`src/rtl/load_store_unit_pkg.sv`:
```
// Shared constants and types for the load/store unit: access codes, FSM states, lane widths.
package load_store_unit_pkg;

    localparam int BE_W  = 4;
    localparam int TMO_W = 16;

    localparam logic [2:0] LD_LB  = 3'b000;
    localparam logic [2:0] LD_LH  = 3'b001;
    localparam logic [2:0] LD_LW  = 3'b010;
    localparam logic [2:0] LD_LBU = 3'b100;
    localparam logic [2:0] LD_LHU = 3'b101;

    localparam logic [1:0] ST_SB = 2'b00;
    localparam logic [1:0] ST_SH = 2'b01;
    localparam logic [1:0] ST_SW = 2'b10;

    typedef enum logic [1:0] {
        S_IDLE,
        S_REQ,
        S_WAIT_RSP,
        S_DONE
    } lsu_state_t;

    typedef enum logic [1:0] {
        SZ_BYTE,
        SZ_HALF,
        SZ_WORD
    } acc_size_t;

    typedef struct packed {
        logic      legal;
        acc_size_t size;
        logic      sext;
    } acc_dec_t;

    function automatic acc_dec_t decode_access(input logic       is_write,
                                               input logic [2:0] ld_code,
                                               input logic [1:0] st_code);
        acc_dec_t d;
        d.legal = 1'b1;
        d.size  = SZ_WORD;
        d.sext  = 1'b0;
        if (is_write) begin
            case (st_code)
                ST_SB:   d.size = SZ_BYTE;
                ST_SH:   d.size = SZ_HALF;
                ST_SW:   d.size = SZ_WORD;
                default: d.legal = 1'b0;
            endcase
        end else begin
            case (ld_code)
                LD_LB:   begin d.size = SZ_BYTE; d.sext = 1'b1; end
                LD_LH:   begin d.size = SZ_HALF; d.sext = 1'b1; end
                LD_LW:   d.size = SZ_WORD;
                LD_LBU:  d.size = SZ_BYTE;
                LD_LHU:  d.size = SZ_HALF;
                default: d.legal = 1'b0;
            endcase
        end
        return d;
    endfunction

    // Drops the address bits below the access size so lanes line up with a naturally aligned slot.
    function automatic logic [1:0] align_lo(input acc_size_t size, input logic [1:0] lo);
        case (size)
            SZ_BYTE: return lo;
            SZ_HALF: return {lo[1], 1'b0};
            default: return 2'b00;
        endcase
    endfunction

endpackage

```
`src/rtl/load_store_unit_if.sv`:
```
// Word-wide memory bus between the load/store unit (master) and the memory side (slave).
interface load_store_unit_if;
    import load_store_unit_pkg::*;

    logic            busReqValid;
    logic            busReqReady;
    logic            busWrite;
    logic [31:0]     busAddr;
    logic [31:0]     busWData;
    logic [BE_W-1:0] busByteEn;
    logic            busRspValid;
    logic [31:0]     busRData;

    modport master (
        output busReqValid, busWrite, busAddr, busWData, busByteEn,
        input  busReqReady, busRspValid, busRData
    );

    modport slave (
        input  busReqValid, busWrite, busAddr, busWData, busByteEn,
        output busReqReady, busRspValid, busRData
    );

endinterface

```
`src/rtl/load_store_unit_lane_align.sv`:
```
// Combinational lane steering: store byte-enables/data replication and load extraction with extension.
// No state, zero latency; no handshake of its own.
module lsu_lane_align
    import load_store_unit_pkg::*;
(
    input  acc_size_t       req_size,
    input  logic [1:0]      req_lo,
    input  logic [31:0]     store_data,
    output logic [BE_W-1:0] byte_en,
    output logic [31:0]     wdata,
    input  acc_size_t       rsp_size,
    input  logic            rsp_sext,
    input  logic [1:0]      rsp_lo,
    input  logic [31:0]     rdata,
    output logic [31:0]     load_value
);

    logic [31:0] shifted;

    always_comb begin
        byte_en = '0;
        wdata   = '0;
        case (req_size)
            SZ_BYTE: begin
                byte_en = 4'b0001 << req_lo;
                wdata   = {4{store_data[7:0]}};
            end
            SZ_HALF: begin
                byte_en = req_lo[1] ? 4'b1100 : 4'b0011;
                wdata   = {2{store_data[15:0]}};
            end
            default: begin
                byte_en = 4'b1111;
                wdata   = store_data;
            end
        endcase
    end

    always_comb begin
        shifted    = rdata >> {rsp_lo, 3'b000};
        load_value = rdata;
        case (rsp_size)
            SZ_BYTE: load_value = {{24{rsp_sext & shifted[7]}}, shifted[7:0]};
            SZ_HALF: load_value = {{16{rsp_sext & shifted[15]}}, shifted[15:0]};
            default: load_value = rdata;
        endcase
    end

endmodule

```
`src/rtl/load_store_unit.sv`:
```
// Load/store unit: one outstanding sub-word/word access over a valid/ready bus with response timeout.
// Latency: memReq cycle N -> done N+3 on a zero-wait bus; busReqValid holds until busReqReady.
// Backpressure: stall held from acceptance until done/abort. LSU_MISALIGN_TRAP_EN faults misaligned accesses.
module load_store_unit
    import load_store_unit_pkg::*;
#(
    parameter int unsigned TIMEOUT_CYCLES = 255
) (
    input  logic              clk,
    input  logic              rstN,
    input  logic              memReq,
    input  logic              memWrite,
    input  logic [2:0]        loadCtrl,
    input  logic [1:0]        storeCtrl,
    input  logic [31:0]       addr,
    input  logic [31:0]       storeData,
    output logic              stall,
    output logic [31:0]       loadData,
    output logic              done,
    output logic              fault,
    load_store_unit_if.master bus
);

    localparam logic [TMO_W-1:0] TMO_LAST = TMO_W'(TIMEOUT_CYCLES - 1);

    lsu_state_t      state_q, state_d;
    acc_dec_t        dec;
    logic            misaligned;
    logic            accept;
    logic            reject;
    logic [1:0]      lo_aligned;
    logic            rsp_take;
    logic            tmo_abort;

    logic            wr_q;
    acc_size_t       size_q;
    logic            sext_q;
    logic [1:0]      lo_q;
    logic [31:0]     addr_q;
    logic [31:0]     wdata_q;
    logic [BE_W-1:0] be_q;
    logic [31:0]     load_q;
    logic            fault_q;
    logic [TMO_W-1:0] tmo_cnt_q;

    logic [BE_W-1:0] align_be;
    logic [31:0]     align_wdata;
    logic [31:0]     load_value;

    always_comb begin
        dec        = decode_access(memWrite, loadCtrl, storeCtrl);
        lo_aligned = align_lo(dec.size, addr[1:0]);
`ifdef LSU_MISALIGN_TRAP_EN
        misaligned = (dec.size == SZ_HALF && addr[0]) ||
                     (dec.size == SZ_WORD && addr[1:0] != 2'b00);
`else
        misaligned = 1'b0;
`endif
        accept    = (state_q == S_IDLE) && memReq && dec.legal && !misaligned;
        reject    = (state_q == S_IDLE) && memReq && !(dec.legal && !misaligned);
        rsp_take  = (state_q == S_WAIT_RSP) && bus.busRspValid;
        // A response landing on the terminal count still completes the access.
        tmo_abort = (state_q == S_WAIT_RSP) && !bus.busRspValid && (tmo_cnt_q == TMO_LAST);
    end

    always_comb begin
        state_d = state_q;
        case (state_q)
            S_IDLE:     if (accept) state_d = S_REQ;
            S_REQ:      if (bus.busReqReady) state_d = S_WAIT_RSP;
            S_WAIT_RSP: begin
                if (bus.busRspValid)  state_d = S_DONE;
                else if (tmo_abort)   state_d = S_IDLE;
            end
            S_DONE:     state_d = S_IDLE;
            default:    state_d = S_IDLE;
        endcase
    end

    always_ff @(posedge clk or negedge rstN) begin
        if (!rstN) state_q <= S_IDLE;
        else       state_q <= state_d;
    end

    lsu_lane_align u_lane_align (
        .req_size   (dec.size),
        .req_lo     (lo_aligned),
        .store_data (storeData),
        .byte_en    (align_be),
        .wdata      (align_wdata),
        .rsp_size   (size_q),
        .rsp_sext   (sext_q),
        .rsp_lo     (lo_q),
        .rdata      (bus.busRData),
        .load_value (load_value)
    );

    always_ff @(posedge clk or negedge rstN) begin
        if (!rstN) begin
            wr_q      <= 1'b0;
            size_q    <= SZ_BYTE;
            sext_q    <= 1'b0;
            lo_q      <= 2'b00;
            addr_q    <= '0;
            wdata_q   <= '0;
            be_q      <= '0;
            load_q    <= '0;
            fault_q   <= 1'b0;
            tmo_cnt_q <= '0;
        end else begin
            if (accept) begin
                wr_q    <= memWrite;
                size_q  <= dec.size;
                sext_q  <= dec.sext;
                lo_q    <= lo_aligned;
                addr_q  <= {addr[31:2], 2'b00};
                wdata_q <= align_wdata;
                be_q    <= align_be;
            end
            if (state_q == S_REQ && bus.busReqReady) tmo_cnt_q <= '0;
            else if (state_q == S_WAIT_RSP)          tmo_cnt_q <= tmo_cnt_q + TMO_W'(1);
            if (rsp_take && !wr_q) load_q <= load_value;
            fault_q <= reject || tmo_abort;
        end
    end

    // Gated by rstN so a pending legal memReq cannot raise stall while held in reset.
    assign stall    = rstN && (accept || state_q == S_REQ || state_q == S_WAIT_RSP);
    assign done     = (state_q == S_DONE);
    assign fault    = fault_q;
    assign loadData = load_q;

    assign bus.busReqValid = (state_q == S_REQ);
    assign bus.busWrite    = wr_q;
    assign bus.busAddr     = addr_q;
    assign bus.busWData    = wdata_q;
    assign bus.busByteEn   = be_q;

endmodule

```
`src/flat_wrapper.sv`:
```
// flat-port wrapper written by rule: the top's interface ports become plain ports
module load_store_unit_flat import load_store_unit_pkg::*;
#(
    parameter int unsigned TIMEOUT_CYCLES = 255
)
  (clk, rstN, memReq, memWrite, loadCtrl, storeCtrl, addr, storeData, stall, loadData, done, fault, bus_busReqValid, bus_busWrite, bus_busAddr, bus_busWData, bus_busByteEn, bus_busReqReady, bus_busRspValid, bus_busRData);
  load_store_unit_if bus_i ();
  input  logic clk;
  input  logic rstN;
  input  logic memReq;
  input  logic memWrite;
  input  logic [2:0] loadCtrl;
  input  logic [1:0] storeCtrl;
  input  logic [31:0] addr;
  input  logic [31:0] storeData;
  output logic stall;
  output logic [31:0] loadData;
  output logic done;
  output logic fault;
  output wire logic [$bits(bus_i.busReqValid)-1:0] bus_busReqValid;
  output wire logic [$bits(bus_i.busWrite)-1:0] bus_busWrite;
  output wire logic [$bits(bus_i.busAddr)-1:0] bus_busAddr;
  output wire logic [$bits(bus_i.busWData)-1:0] bus_busWData;
  output wire logic [$bits(bus_i.busByteEn)-1:0] bus_busByteEn;
  input wire logic [$bits(bus_i.busReqReady)-1:0] bus_busReqReady;
  input wire logic [$bits(bus_i.busRspValid)-1:0] bus_busRspValid;
  input wire logic [$bits(bus_i.busRData)-1:0] bus_busRData;
  assign bus_busReqValid = bus_i.busReqValid;
  assign bus_busWrite = bus_i.busWrite;
  assign bus_busAddr = bus_i.busAddr;
  assign bus_busWData = bus_i.busWData;
  assign bus_busByteEn = bus_i.busByteEn;
  assign bus_i.busReqReady = bus_busReqReady;
  assign bus_i.busRspValid = bus_busRspValid;
  assign bus_i.busRData = bus_busRData;
  load_store_unit #(.TIMEOUT_CYCLES(TIMEOUT_CYCLES)) u_core (.clk(clk), .rstN(rstN), .memReq(memReq), .memWrite(memWrite), .loadCtrl(loadCtrl), .storeCtrl(storeCtrl), .addr(addr), .storeData(storeData), .stall(stall), .loadData(loadData), .done(done), .fault(fault), .bus(bus_i));
endmodule
```
`config.mk`:
```
export PLATFORM = asap7
export DESIGN_NAME = load_store_unit_flat
export DESIGN_NICKNAME = d
export VERILOG_FILES = /design/src/rtl/load_store_unit_pkg.sv /design/src/rtl/load_store_unit_if.sv /design/src/rtl/load_store_unit_lane_align.sv /design/src/rtl/load_store_unit.sv /design/src/flat_wrapper.sv
export SDC_FILE = /design/constraint.sdc
export NUM_CORES = 1
export LEC_CHECK = 0
export ABC_AREA = 1
export BUFFER_PORTS_ARGS = -buffer_cell BUFx2_ASAP7_75t_R
export CAP_MARGIN = 30
export CORE_MARGIN = 1
export CORE_UTILIZATION = 50
export CORNER = TC
export DETAILED_ROUTE_END_ITERATION = 7
export PLACE_DENSITY = 0.74
export SETUP_SLACK_MARGIN = 15.0
export SYNTH_ARGS = -nofsm -noshare
export SYNTH_HDL_FRONTEND = slang
export SYNTH_SLANG_ARGS = --single-unit
```
`constraint.sdc`:
```
# times in ps, capacitances in fF
create_clock -name clk -period 540 [get_ports clk]
set_input_delay 54 -clock clk [delete_from_list [all_inputs] [get_ports clk]]
set_output_delay 54 -clock clk [all_outputs]
set_load 1 [all_outputs]
```
==> results of run 1 <==
-- flip-flops by register name, indices dropped and copies added, names as in the netlist --
| signal | count |
|---|---|
| u_core.loadData | 32 |
| u_core.bus.busByteEn | 4 |
| u_core.bus.busWrite | 1 |
| u_core.bus.busWData | 32 |
| u_core.size_q | 2 |
| u_core.lo_q | 2 |
| u_core.bus.busAddr | 30 |
| u_core.state_q | 2 |
| u_core.sext_q | 1 |
| u_core.tmo_cnt_q | 16 |
| u_core.fault | 1 |
-- power groups by stage --
stage	sequential (uW)	combinational [uW]	clock [uW]
finish	484	725	284
global route	491	765	296
CTS	484	729	287
detailed placement	489	722	0
global placement	488	715	0
floorplan	476	566	0
-- tightest hold or removal path: stages --
cell and delay, ps:
BUFx2 16, NAND2x1 10, NAND2x1 11, OAI21x1 9
-- through the flow --
step                setup WS (ps)  total power [uW]
global placement              198              1200
global route                  102              1550
floorplan                     257              1040
detailed placement            195              1210
CTS                           114              1500
finish                        116              1490
-- what timing repair did --
| action | in CTS | in global routing |
|---|---|---|
| endpoints found under the hold margin | 86 | 3 |
| setup buffers | 0 | 0 |
| hold buffers | 42 | 2 |
-- routing by layer --
metal | share of wire (%) | wire [microns] | global-route usage (%)
M2 | 36 | 896 | 24.6
M3 | 48 | 1170 | 20.7
M4 | 11 | 283 | 3.16
M5 | 4.5 | 111 | 3.60
M6 | 0 | 0 | 0
M7 | 0 | 0 | 0
-- area by class of cell --
cell class / instances / area share [%]
Inverter: 179 / 5.73
Sequential cell: 123 / 33.2
Clock inverter: 11 / 0.883
Tie cell: 125 / 3.90
Clock buffer: 20 / 2.82
Timing Repair Buffer: 262 / 13.8
Tap cell: 110 / 2.29
Multi-Input combinational cell: 514 / 37.3
-- kinds of logic after synthesis --
logic type	Yosys count
AOI/OAI and AO/OA	262
other	2
buffers and inverters	225
DFF	123
and+or+nand+nor	251
xor gates and xnor gates	1
-- placed cells by master, fill, tap and decap left out, drive strengths merged --
cell type    n
BUF        282
INV        189
DFFASRHQN  123
TIEHI      123
AO21        86
AND2        82
AOI21       80
NOR2        70
NAND2       57
OAI21       56
OA21        21
AND3        12
NOR3        10
OR3         10
NAND3        9
OAI22        8
AOI22        5
AO32         4
TIELO        2
OR2          1
AOI211       1
AO31         1
XOR2         1
CKINVDC      1
-- worst paths after layout --
| path | start | slack [ps] | cells after the start | endpoint |
|---|---|---|---|---|
| worst max register to register | u_core.state_q[0] | 186 | 5 | u_core.bus.busAddr[2] |
| max in group asynchronous | rstN | 375 | 4 | u_core.bus.busWData[16] |
| worst min-delay path | addr[0] | 4 | 4 | u_core.bus.busByteEn[0] |
| worst max-delay path | u_core.state_q[0] | 116 | 5 | stall |
| min in group asynchronous | rstN | 18 | 3 | u_core.bus.busAddr[16] |
| worst min register to register | u_core.loadData[5] | 57 | 1 | u_core.loadData[5] |
==> results.toml, run 1 <==
[final_layout]
area_growth_pct = 25.6
fin_cells = 1344
register_area_sq_um = 46.6
final_nets = 1329
final_util_pct = 63.4
drive_above_1_share_pct = 33.5
multi_input_comb_area_sq_um = 52.4
num_antenna_cells = 0
design_area_sq_um = 140
fillCellCount = 1281

[grt]
gr-usage-all-layers_pct = 10.6
grt_max_degree = 87
grt_pass1_vias = 8162
grt_overflow_total = 0
grt_pass1_wl_mm = 3.93

[cts]
cts.sinks = 123
clockBufferDepth = 2
numCtsBuffers = 17
postCtsResizedCells = 0
insertion_delay_ps = 83
clk_pin_slew_ps = 16
cts_root_buffer = "BUFx4"
cts_tree = "done"
cts-htree-levels = 4

[critical_path]
slowest_delay_ps = 89
path_max_fanout = 23
crit_chain = "AND3x1, NAND3x2, INVx2, OA21x2, BUFx2"
worstSetupPathType = "reg2out"
worst-path-buf-inv = 2
worstSetupStartpointType = "register"
crit_arrival_ps = 370
slowest_stage = "DFFASRHQNx1"
critical_path.top_delay_family = "flip-flops"
critPathRequiredTime_ps = 486
critPathCaptureType = "primary output"

[synth]
synthTopCellsByArea = "DFFASRHQNx1 (42%), AOI21x1 (8.4%), INVx1 (6.7%), AO21x1 (6.7%), AND2x2 (6.4%)"
synthTopCellsByCount = "INVx1 (172), DFFASRHQNx1 (123), AO21x1 (85), AND2x2 (82), AOI21x1 (80)"
synth-compound-area-share_pct = 25.4
synth_comb_area_leader = "compound AO/OA/AOI/OAI gates"
ys_seq_elements = 123
synth_ff_type = "DFFASRHQNx1"
ys_seq_area_share_pct = 41.7
netlist.area_leader.share_pct = 41.7
synth_xor_area_share_pct = 0.144
ys_async_sr_fraction_pct = 100
yosysMostFrequentCell = "INVx1"
yosysTopAreaCell = "DFFASRHQNx1"
synth_fa_ha_area_share_pct = 0
synth.distinct_cells = 34
synthCells = 864
yosysWarnings = 1
syn_avg_cell_area_sq_um = 0.129
syn-cell-area_sq_um = 112
yosys.area_share.simple_pct = 21.4

[hold_path]
hp-class = "in2reg"

[detailed_routing]
drtIter0Drc = 193
detail-route-antenna-nets = 0
drc = 0
wl_mm = 2.46
detail_route.wl_per_cell_microns = 1.83
firstDrtPassIters = 2
vias = 8563
viasPerCell = 6.37

[timing]
hold_viol_final = 0
holdWs_ps = 4.35
post-route-min-period_ps = 424
fmax_mhz = 2360
final.setup_skew_ps = 5.35
worst_pin_slew_ps = 174
min_period_over_period_pct = 78.5
finalSetupViolations = 0
finalSetupTns_ps = 0
relSlewSlack_pct = 45.6
final_max_slew_viol_count = 0
rsz0062_at_grt = "no"

[floorplanning]
die_h_microns = 16.9
num_rows = 55
start_util_pct = 50.5
ios = 212
die_area_sq_um = 287
die_w_microns = 16.9
core_sq_um = 221

[placed_design]
placed_area_sq_um = 132
placed_cells = 1269
gp_congestion = 0.563
port_buffers = 209
dp_hpwl_mm = 1.86

[power_and_ir_drop]
power_frac_comb_pct = 48.6
leakage_uw = 0.0951
p_seq_share_pct = 32.4
peakVddDrop_uv = 3030
netSwitchingFraction_pct = 38.0
p_int_uw = 926
power.density_nw_per_um2 = 10600
pwr-share-clk_pct = 19.0
power.switching_uw = 567

[run_status]
status = "complete, no violations"

[job]
drv_cap = 0
No activity file was read; power rests on OpenSTA's default activity.
==> run 2, diff against run 1 <==
--- a/config.mk
+++ b/config.mk
@@ -5,14 +5,14 @@
 export SDC_FILE = /design/constraint.sdc
 export NUM_CORES = 1
 export LEC_CHECK = 0
-export ABC_AREA = 1
+export ABC_AREA = 0
 export BUFFER_PORTS_ARGS = -buffer_cell BUFx2_ASAP7_75t_R
 export CAP_MARGIN = 30
 export CORE_MARGIN = 1
-export CORE_UTILIZATION = 50
+export CORE_UTILIZATION = 49
 export CORNER = TC
 export DETAILED_ROUTE_END_ITERATION = 7
-export PLACE_DENSITY = 0.74
+export PLACE_DENSITY = 0.77
 export SETUP_SLACK_MARGIN = 15.0
 export SYNTH_ARGS = -nofsm -noshare
 export SYNTH_HDL_FRONTEND = slang
==> constraint.sdc (replaced) <==
# times in ps, capacitances in fF
create_clock -name clk -period 350 [get_ports clk]
set_input_delay 35 -clock clk [delete_from_list [all_inputs] [get_ports clk]]
set_output_delay 35 -clock clk [all_outputs]
set_load 1 [all_outputs]
==> run 2 against run 1 <==
- the run now ends with hold timing unresolved
- critical path depth rose by 2
- clock power grew 58%
- non-clock buffer count rose by 91
- global-route usage up 1.0 points
- sequential share of layout area grew 1.7 points
- worst hold slack got worse by 11 ps
- critical path type unchanged
- largest cell class is now flip-flops and latches
==> results.toml, run 2 <==
[critical_path]
cp_common_cell = "BUFx3"
crit_chain = "BUFx3, AND3x1, INVx1, NOR2x1, OR3x1, AND2x2, BUFx3"
slowest_stage = "DFFASRHQNx1"
critPathRequiredTime_ps = 315
worst-path-buf-inv = 3
r2r_start = "u_core.state_q[0]"
path_max_fanout = 4
slowest_delay_ps = 61
worstSetupStartpointType = "register"
r2r_slack_ps = 47
crit_arrival_ps = 289
r2r_cells = 7
rr_endpoint = "u_core.bus.busWData[24]"
critPathCaptureType = "primary output"
critical_path.top_delay_family = "simple AND/OR/NAND/NOR gates"
worstSetupPathType = "reg2out"

[floorplanning]
num_rows = 51
start_util_pct = 50.3
die_w_microns = 16.1
die_h_microns = 16.1
ios = 212
die_area_sq_um = 259
core_sq_um = 193

[final_layout]
fillCellCount = 995
area_growth_pct = 37.5
layout_commonest_cell = "BUFx2"
drive_above_1_share_pct = 44.2
fin_cells = 1293
num_antenna_cells = 0
mostFrequentLayoutCells = "BUFx2 (327), INVx1 (143), DFFASRHQNx1 (123), TIEHIx1 (123), AO21x1 (96)"
final_util_pct = 69.1
multi_input_comb_area_sq_um = 40.8
design_area_sq_um = 134
final_nets = 1286
register_area_sq_um = 46.6

[synth]
yosysMostFrequentCell = "INVx1"
yosysTopAreaCell = "DFFASRHQNx1"
synth.distinct_cells = 33
netlist.area_leader.share_pct = 48.0
ys_seq_area_share_pct = 48.0
synthCells = 728
synth_ff_type = "DFFASRHQNx1"
ys_async_sr_fraction_pct = 100
synthTopCellsByCount = "INVx1 (144), DFFASRHQNx1 (123), AO21x1 (96), AND2x2 (88), BUFx2 (34)"
syn-cell-area_sq_um = 97.2
synthTopCellsByArea = "DFFASRHQNx1 (48%), AO21x1 (8.6%), AND2x2 (7.9%), INVx1 (6.5%), AOI21x1 (2.8%)"
syn_avg_cell_area_sq_um = 0.134
yosysWarnings = 1
ys_seq_elements = 123

[power_and_ir_drop]
netSwitchingFraction_pct = 34.4
power.switching_uw = 760
p_int_uw = 1450
p_seq_share_pct = 33.4
power_frac_comb_pct = 46.2
peakVddDrop_uv = 4990
leakage_uw = 0.0985
pwr-share-clk_pct = 20.3
power.density_nw_per_um2 = 16500

[cts]
numCtsBuffers = 17
clk_pin_slew_ps = 15
cts-htree-levels = 4
clockBufferDepth = 2
insertion_delay_ps = 83
cts_tree = "done"
cts.sinks = 123
cts_root_buffer = "BUFx4"

[detailed_routing]
drtIter0Drc = 278
detail_route.wl_per_cell_microns = 1.94
wl_m3_mm = 1.25
firstDrtPassIters = 6
wl_m2_microns = 800
wl_mm = 2.50
dr_wl_m4_microns = 338
detail-route-antenna-nets = 0
vias = 8472
drc = 0
viasPerCell = 6.55

[grt]
grt_max_degree = 90
grt_pass1_wl_mm = 3.88
grt_overflow_total = 0
gr-usage-all-layers_pct = 11.6
grt_pass1_vias = 7903

[run_status]
status = "complete, but fails checks"
violations = "hold timing"

[placed_design]
placed_area_sq_um = 119
port_buffers = 209
gp_congestion = 0.572
placed_cells = 1138
dp_hpwl_mm = 1.77

[timing]
holdWs_ps = -6.96
finalSetupViolations = 0
rsz0062_at_grt = "yes"
fmax_mhz = 3080
worst_pin_slew_ps = 294
final.setup_skew_ps = 5.65
final_max_slew_viol_count = 0
post-route-min-period_ps = 324
hold_viol_final = 5
finalSetupTns_ps = 0
min_period_over_period_pct = 92.7
relSlewSlack_pct = 8.06

[job]
drv_cap = 0

[hold_path]
hp-class = "in2async"
run 2: metal layers:
metal / share of wire [%] / vias to the layer above / track usage [%]
M5: 4.8 / 0 / 4.22
M6: 0 / 0 / 0
M1: - / 3161 / -
M4: 13 / 136 / 4.41
M7: 0 / - / 0
M3: 50 / 686 / 23.2
M2: 32 / 4489 / 24.9
run 2: worst register-to-register path: stages, from the launching register on:
cell,delay (ps)
DFFASRHQNx1,59
BUFx3,25
AND3x1,30
INVx1,15
OR2x2,45
NOR2x1,49
AO221x1,41
BUFx2,20
run 2: how the worst max path moves through the flow:
stage,start,end,slack [ps],depth (start not counted)
2_1_floorplan,u_core.tmo_cnt_q[2],u_core.tmo_cnt_q[15],49,6
3_3_place_gp,u_core.tmo_cnt_q[2],u_core.tmo_cnt_q[10],60,5
3_5_place_dp,u_core.tmo_cnt_q[2],u_core.tmo_cnt_q[10],55,5
4_1_cts,u_core.state_q[1],stall,16,5
5_1_grt,u_core.state_q[0],stall,14,7
6_report,u_core.state_q[0],stall,26,7
run 2: power groups by stage:
stage          Clock (uW)  Combinational [uW]  Sequential [uW]
6_report              450                1020              739
5_1_grt               465                1070              748
4_1_cts               451                1010              739
3_5_place_dp            0                 962              747
3_3_place_gp            0                 954              744
2_1_floorplan           0                 679              731
run 2: final cells by class:
cell class | count | area share, %
clock buffers | 23 | 3.34
clock inverters | 8 | 0.491
inverters | 144 | 4.73
multi-input cells | 415 | 30.5
flip-flops and latches | 123 | 34.9
well taps | 102 | 2.23
tie cells | 125 | 4.09
repair buffers | 353 | 19.7
run 2: what timing repair did:
item | in CTS | in global routing
hold buffers | 114 | 5
endpoints found under the setup margin | 1 | 1
endpoints found under the hold margin | 137 | 5
gates resized for setup | 0 | 2
setup buffers | 2 | 3
pin swaps | 0 | 2
run 2: through the flow:
step                      setup slack (ps)  total power [uW]
final                                 25.7              2210
after detailed placement              54.9              1710
after global routing                  13.9              2290
after CTS                             16.4              2200
after global placement                60.1              1700
after floorplan                       48.8              1410
run 2: kinds of logic (layout without fill, tap and decap cells):
| group | after synthesis | in the layout | share of synthesized area [%] |
|---|---|---|---|
| XOR/XNOR | 1 | 1 | 0.165 |
| buffers and inverters | 188 | 528 | 10.0 |
| AND/OR/NAND/NOR | 206 | 206 | 18.8 |
| other | 2 | 125 | 0.0900 |
| flip-flops | 123 | 123 | 48.0 |
| AO/OA/AOI/OAI | 208 | 208 | 23.0 |
==> run 3, diff against run 2 <==
--- a/config.mk
+++ b/config.mk
@@ -5,11 +5,11 @@
 export SDC_FILE = /design/constraint.sdc
 export NUM_CORES = 1
 export LEC_CHECK = 0
-export ABC_AREA = 0
+export ABC_AREA = 1
 export BUFFER_PORTS_ARGS = -buffer_cell BUFx2_ASAP7_75t_R
 export CAP_MARGIN = 30
-export CORE_MARGIN = 1
-export CORE_UTILIZATION = 49
+export CORE_MARGIN = 1.5
+export CORE_UTILIZATION = 50
 export CORNER = TC
 export DETAILED_ROUTE_END_ITERATION = 7
 export PLACE_DENSITY = 0.77
==> run 3 against run 2 <==
- the run now ends clean
- non-clock buffer count is 33 higher
- combinational power increased by 18%
- largest power group unchanged
- utilization is 0.17 points lower
- clock skew about the same
- largest cell class is now multi-input combinational cells
==> results.toml, run 3 (synthesis gave the netlist of run 1 again) <==
[timing]
finalSetupTns_ps = 0
finalSetupViolations = 0
final.setup_skew_ps = 5.68
worst_pin_slew_ps = 134
min_period_over_period_pct = 93.5
hold_viol_final = 0
post-route-min-period_ps = 327
relSlewSlack_pct = 58.1
final_max_slew_viol_count = 0
setup_ws_ps = 22.8
rsz0062_at_grt = "no"
fmax_mhz = 3060

[critical_path]
startpoint = "u_core.state_q[1]"
slowest_delay_ps = 72
critPathCaptureType = "register"
r2r_cells = 9
worstSetupPathType = "reg2reg"
r2r_start = "u_core.state_q[1]"
rr_endpoint = "u_core.loadData[3]"
crit_arrival_ps = 391
worstSetupStartpointType = "register"
cp_common_cell = "NAND2x2"
endpoint = "u_core.loadData[3]"
r2r_slack_ps = 23
path_max_fanout = 41
critPathRequiredTime_ps = 414
slowest_stage = "DFFASRHQNx1"
crit_chain = "INVx2, NAND2x2, BUFx3, NOR2x1, NAND2x2, BUFx6f, AO21x1, OAI22x1, BUFx2"

[detailed_routing]
detail-route-antenna-nets = 0
detail_route.wl_per_cell_microns = 1.91
wl_mm = 2.81
drtIter0Drc = 132
firstDrtPassIters = 4
vias = 9189
viasPerCell = 6.26
drc = 0

[floorplanning]
start_util_pct = 51.4
num_rows = 54
die_w_microns = 17.9
core_sq_um = 217
die_h_microns = 17.9
ios = 212
die_area_sq_um = 322

[cts]
cts.sinks = 123
cts_root_buffer = "BUFx4"
cts_tree = "done"
cts-htree-levels = 4
clk_pin_slew_ps = 16
insertion_delay_ps = 83
clockBufferDepth = 2
numCtsBuffers = 17

[final_layout]
mostFrequentLayoutCells = "BUFx2 (367), INVx1 (171), DFFASRHQNx1 (123), TIEHIx1 (123), AO21x1 (85)"
num_antenna_cells = 0
drive_above_1_share_pct = 39.9
final_nets = 1453
final_util_pct = 68.9
layout_commonest_cell = "BUFx2"
area_growth_pct = 34.1
fillCellCount = 1127

[placed_design]
dp_hpwl_mm = 2.03
gp_congestion = 0.562
port_buffers = 209
place_ws_ps = 47.7

[power_and_ir_drop]
peakVddDrop_uv = 4700
leakage_uw = 0.105
power.density_nw_per_um2 = 16000

[grt]
grt_overflow_total = 0
grt_max_degree = 87
grt_pass1_wl_mm = 4.40
grt_pass1_vias = 8783
gr-usage-all-layers_pct = 10.5

[run_status]
status = "complete, no violations"

[hold_path]
hp-class = "in2reg"

[job]
drv_cap = 0
[run 3: cell types whose count changed in the layout (fill, tap and decap cells not counted), sizes merged, moves of 15 or more]
cell / change
BUF: +35
AOI21: +57
AND3: -18
NOR2: +59
NAND2: +28
OR3: -18
AO221: -15
OA211: -23
INV: +34
OAI21: +47
[run 3: worst min path at each step]
stage	startpoint	end	slack, ps	cells past startpoint
after detailed placement	rstN	u_core.bus.busWData[10]	43	1
after global placement	rstN	u_core.bus.busWData[27]	43	1
final	bus_busRData[9]	u_core.loadData[9]	3	5
after CTS	bus_busRData[29]	u_core.loadData[29]	0.3	4
after floorplan	rstN	u_core.bus.busAddr[10]	14	0
after global routing	addr[12]	u_core.bus.busAddr[12]	0.5	4
[run 3: layout make-up]
cell class	count	area [sq um]	share of cell area, %
Multi-Input combinational cell	514	52.4	35.0
Sequential cell	123	46.6	31.1
Timing Repair Buffer	386	28.8	19.2
Inverter	179	8.11	5.41
Tie cell	125	5.47	3.65
Clock buffer	25	4.58	3.06
Tap cell	108	3.15	2.10
Clock inverter	7	0.627	0.418
[run 3: critical path: cells and delay by family, from the launching register on]
family                 cells  cell delay (ps)
AOI/OAI and AO/OA          2               50
buffers and inverters      4              110
DFF                        1               72
and+or+nand+nor            3               52
[run 3: metrics by stage]
step / std cells / hold slack (ps) / cell area [sq um] / power, uW
2_1_floorplan: 987 / 13.8 / 117 / 1610
3_3_place_gp: 1272 / 42.9 / 132 / 1870
3_5_place_dp: 1273 / 42.8 / 133 / 1890
4_1_cts: 1464 / 0.279 / 150 / 2400
5_1_grt: 1467 / 0.535 / 150 / 2490
6_report: 1467 / 3.21 / 150 / 2400
[run 3: layer usage]
layer | vias up | wire length (microns) | track usage [%]
M1 | 3539 | - | -
M2 | 4953 | 1020 | 23.5
M3 | 576 | 1380 | 21.4
M4 | 121 | 298 | 3.49
M5 | 0 | 113 | 2.98
M6 | 0 | 0 | 0
M7 | - | 0 | 0
[run 3: report_power, final]
part           internal [uW]  switching, uW
Sequential               651           96.6
Combinational            580            623
Clock                    274            179
Total                   1510            899
[run 3: what timing repair did]
action | in CTS | in global routing
endpoints found under the setup margin | 1 | 1
hold buffers | 154 | 2
gates resized for setup | 5 | 2
setup buffers | 5 | 1
pin swaps | 1 | 0
hold endpoints to repair | 114 | 2
cloned | 0 | 0
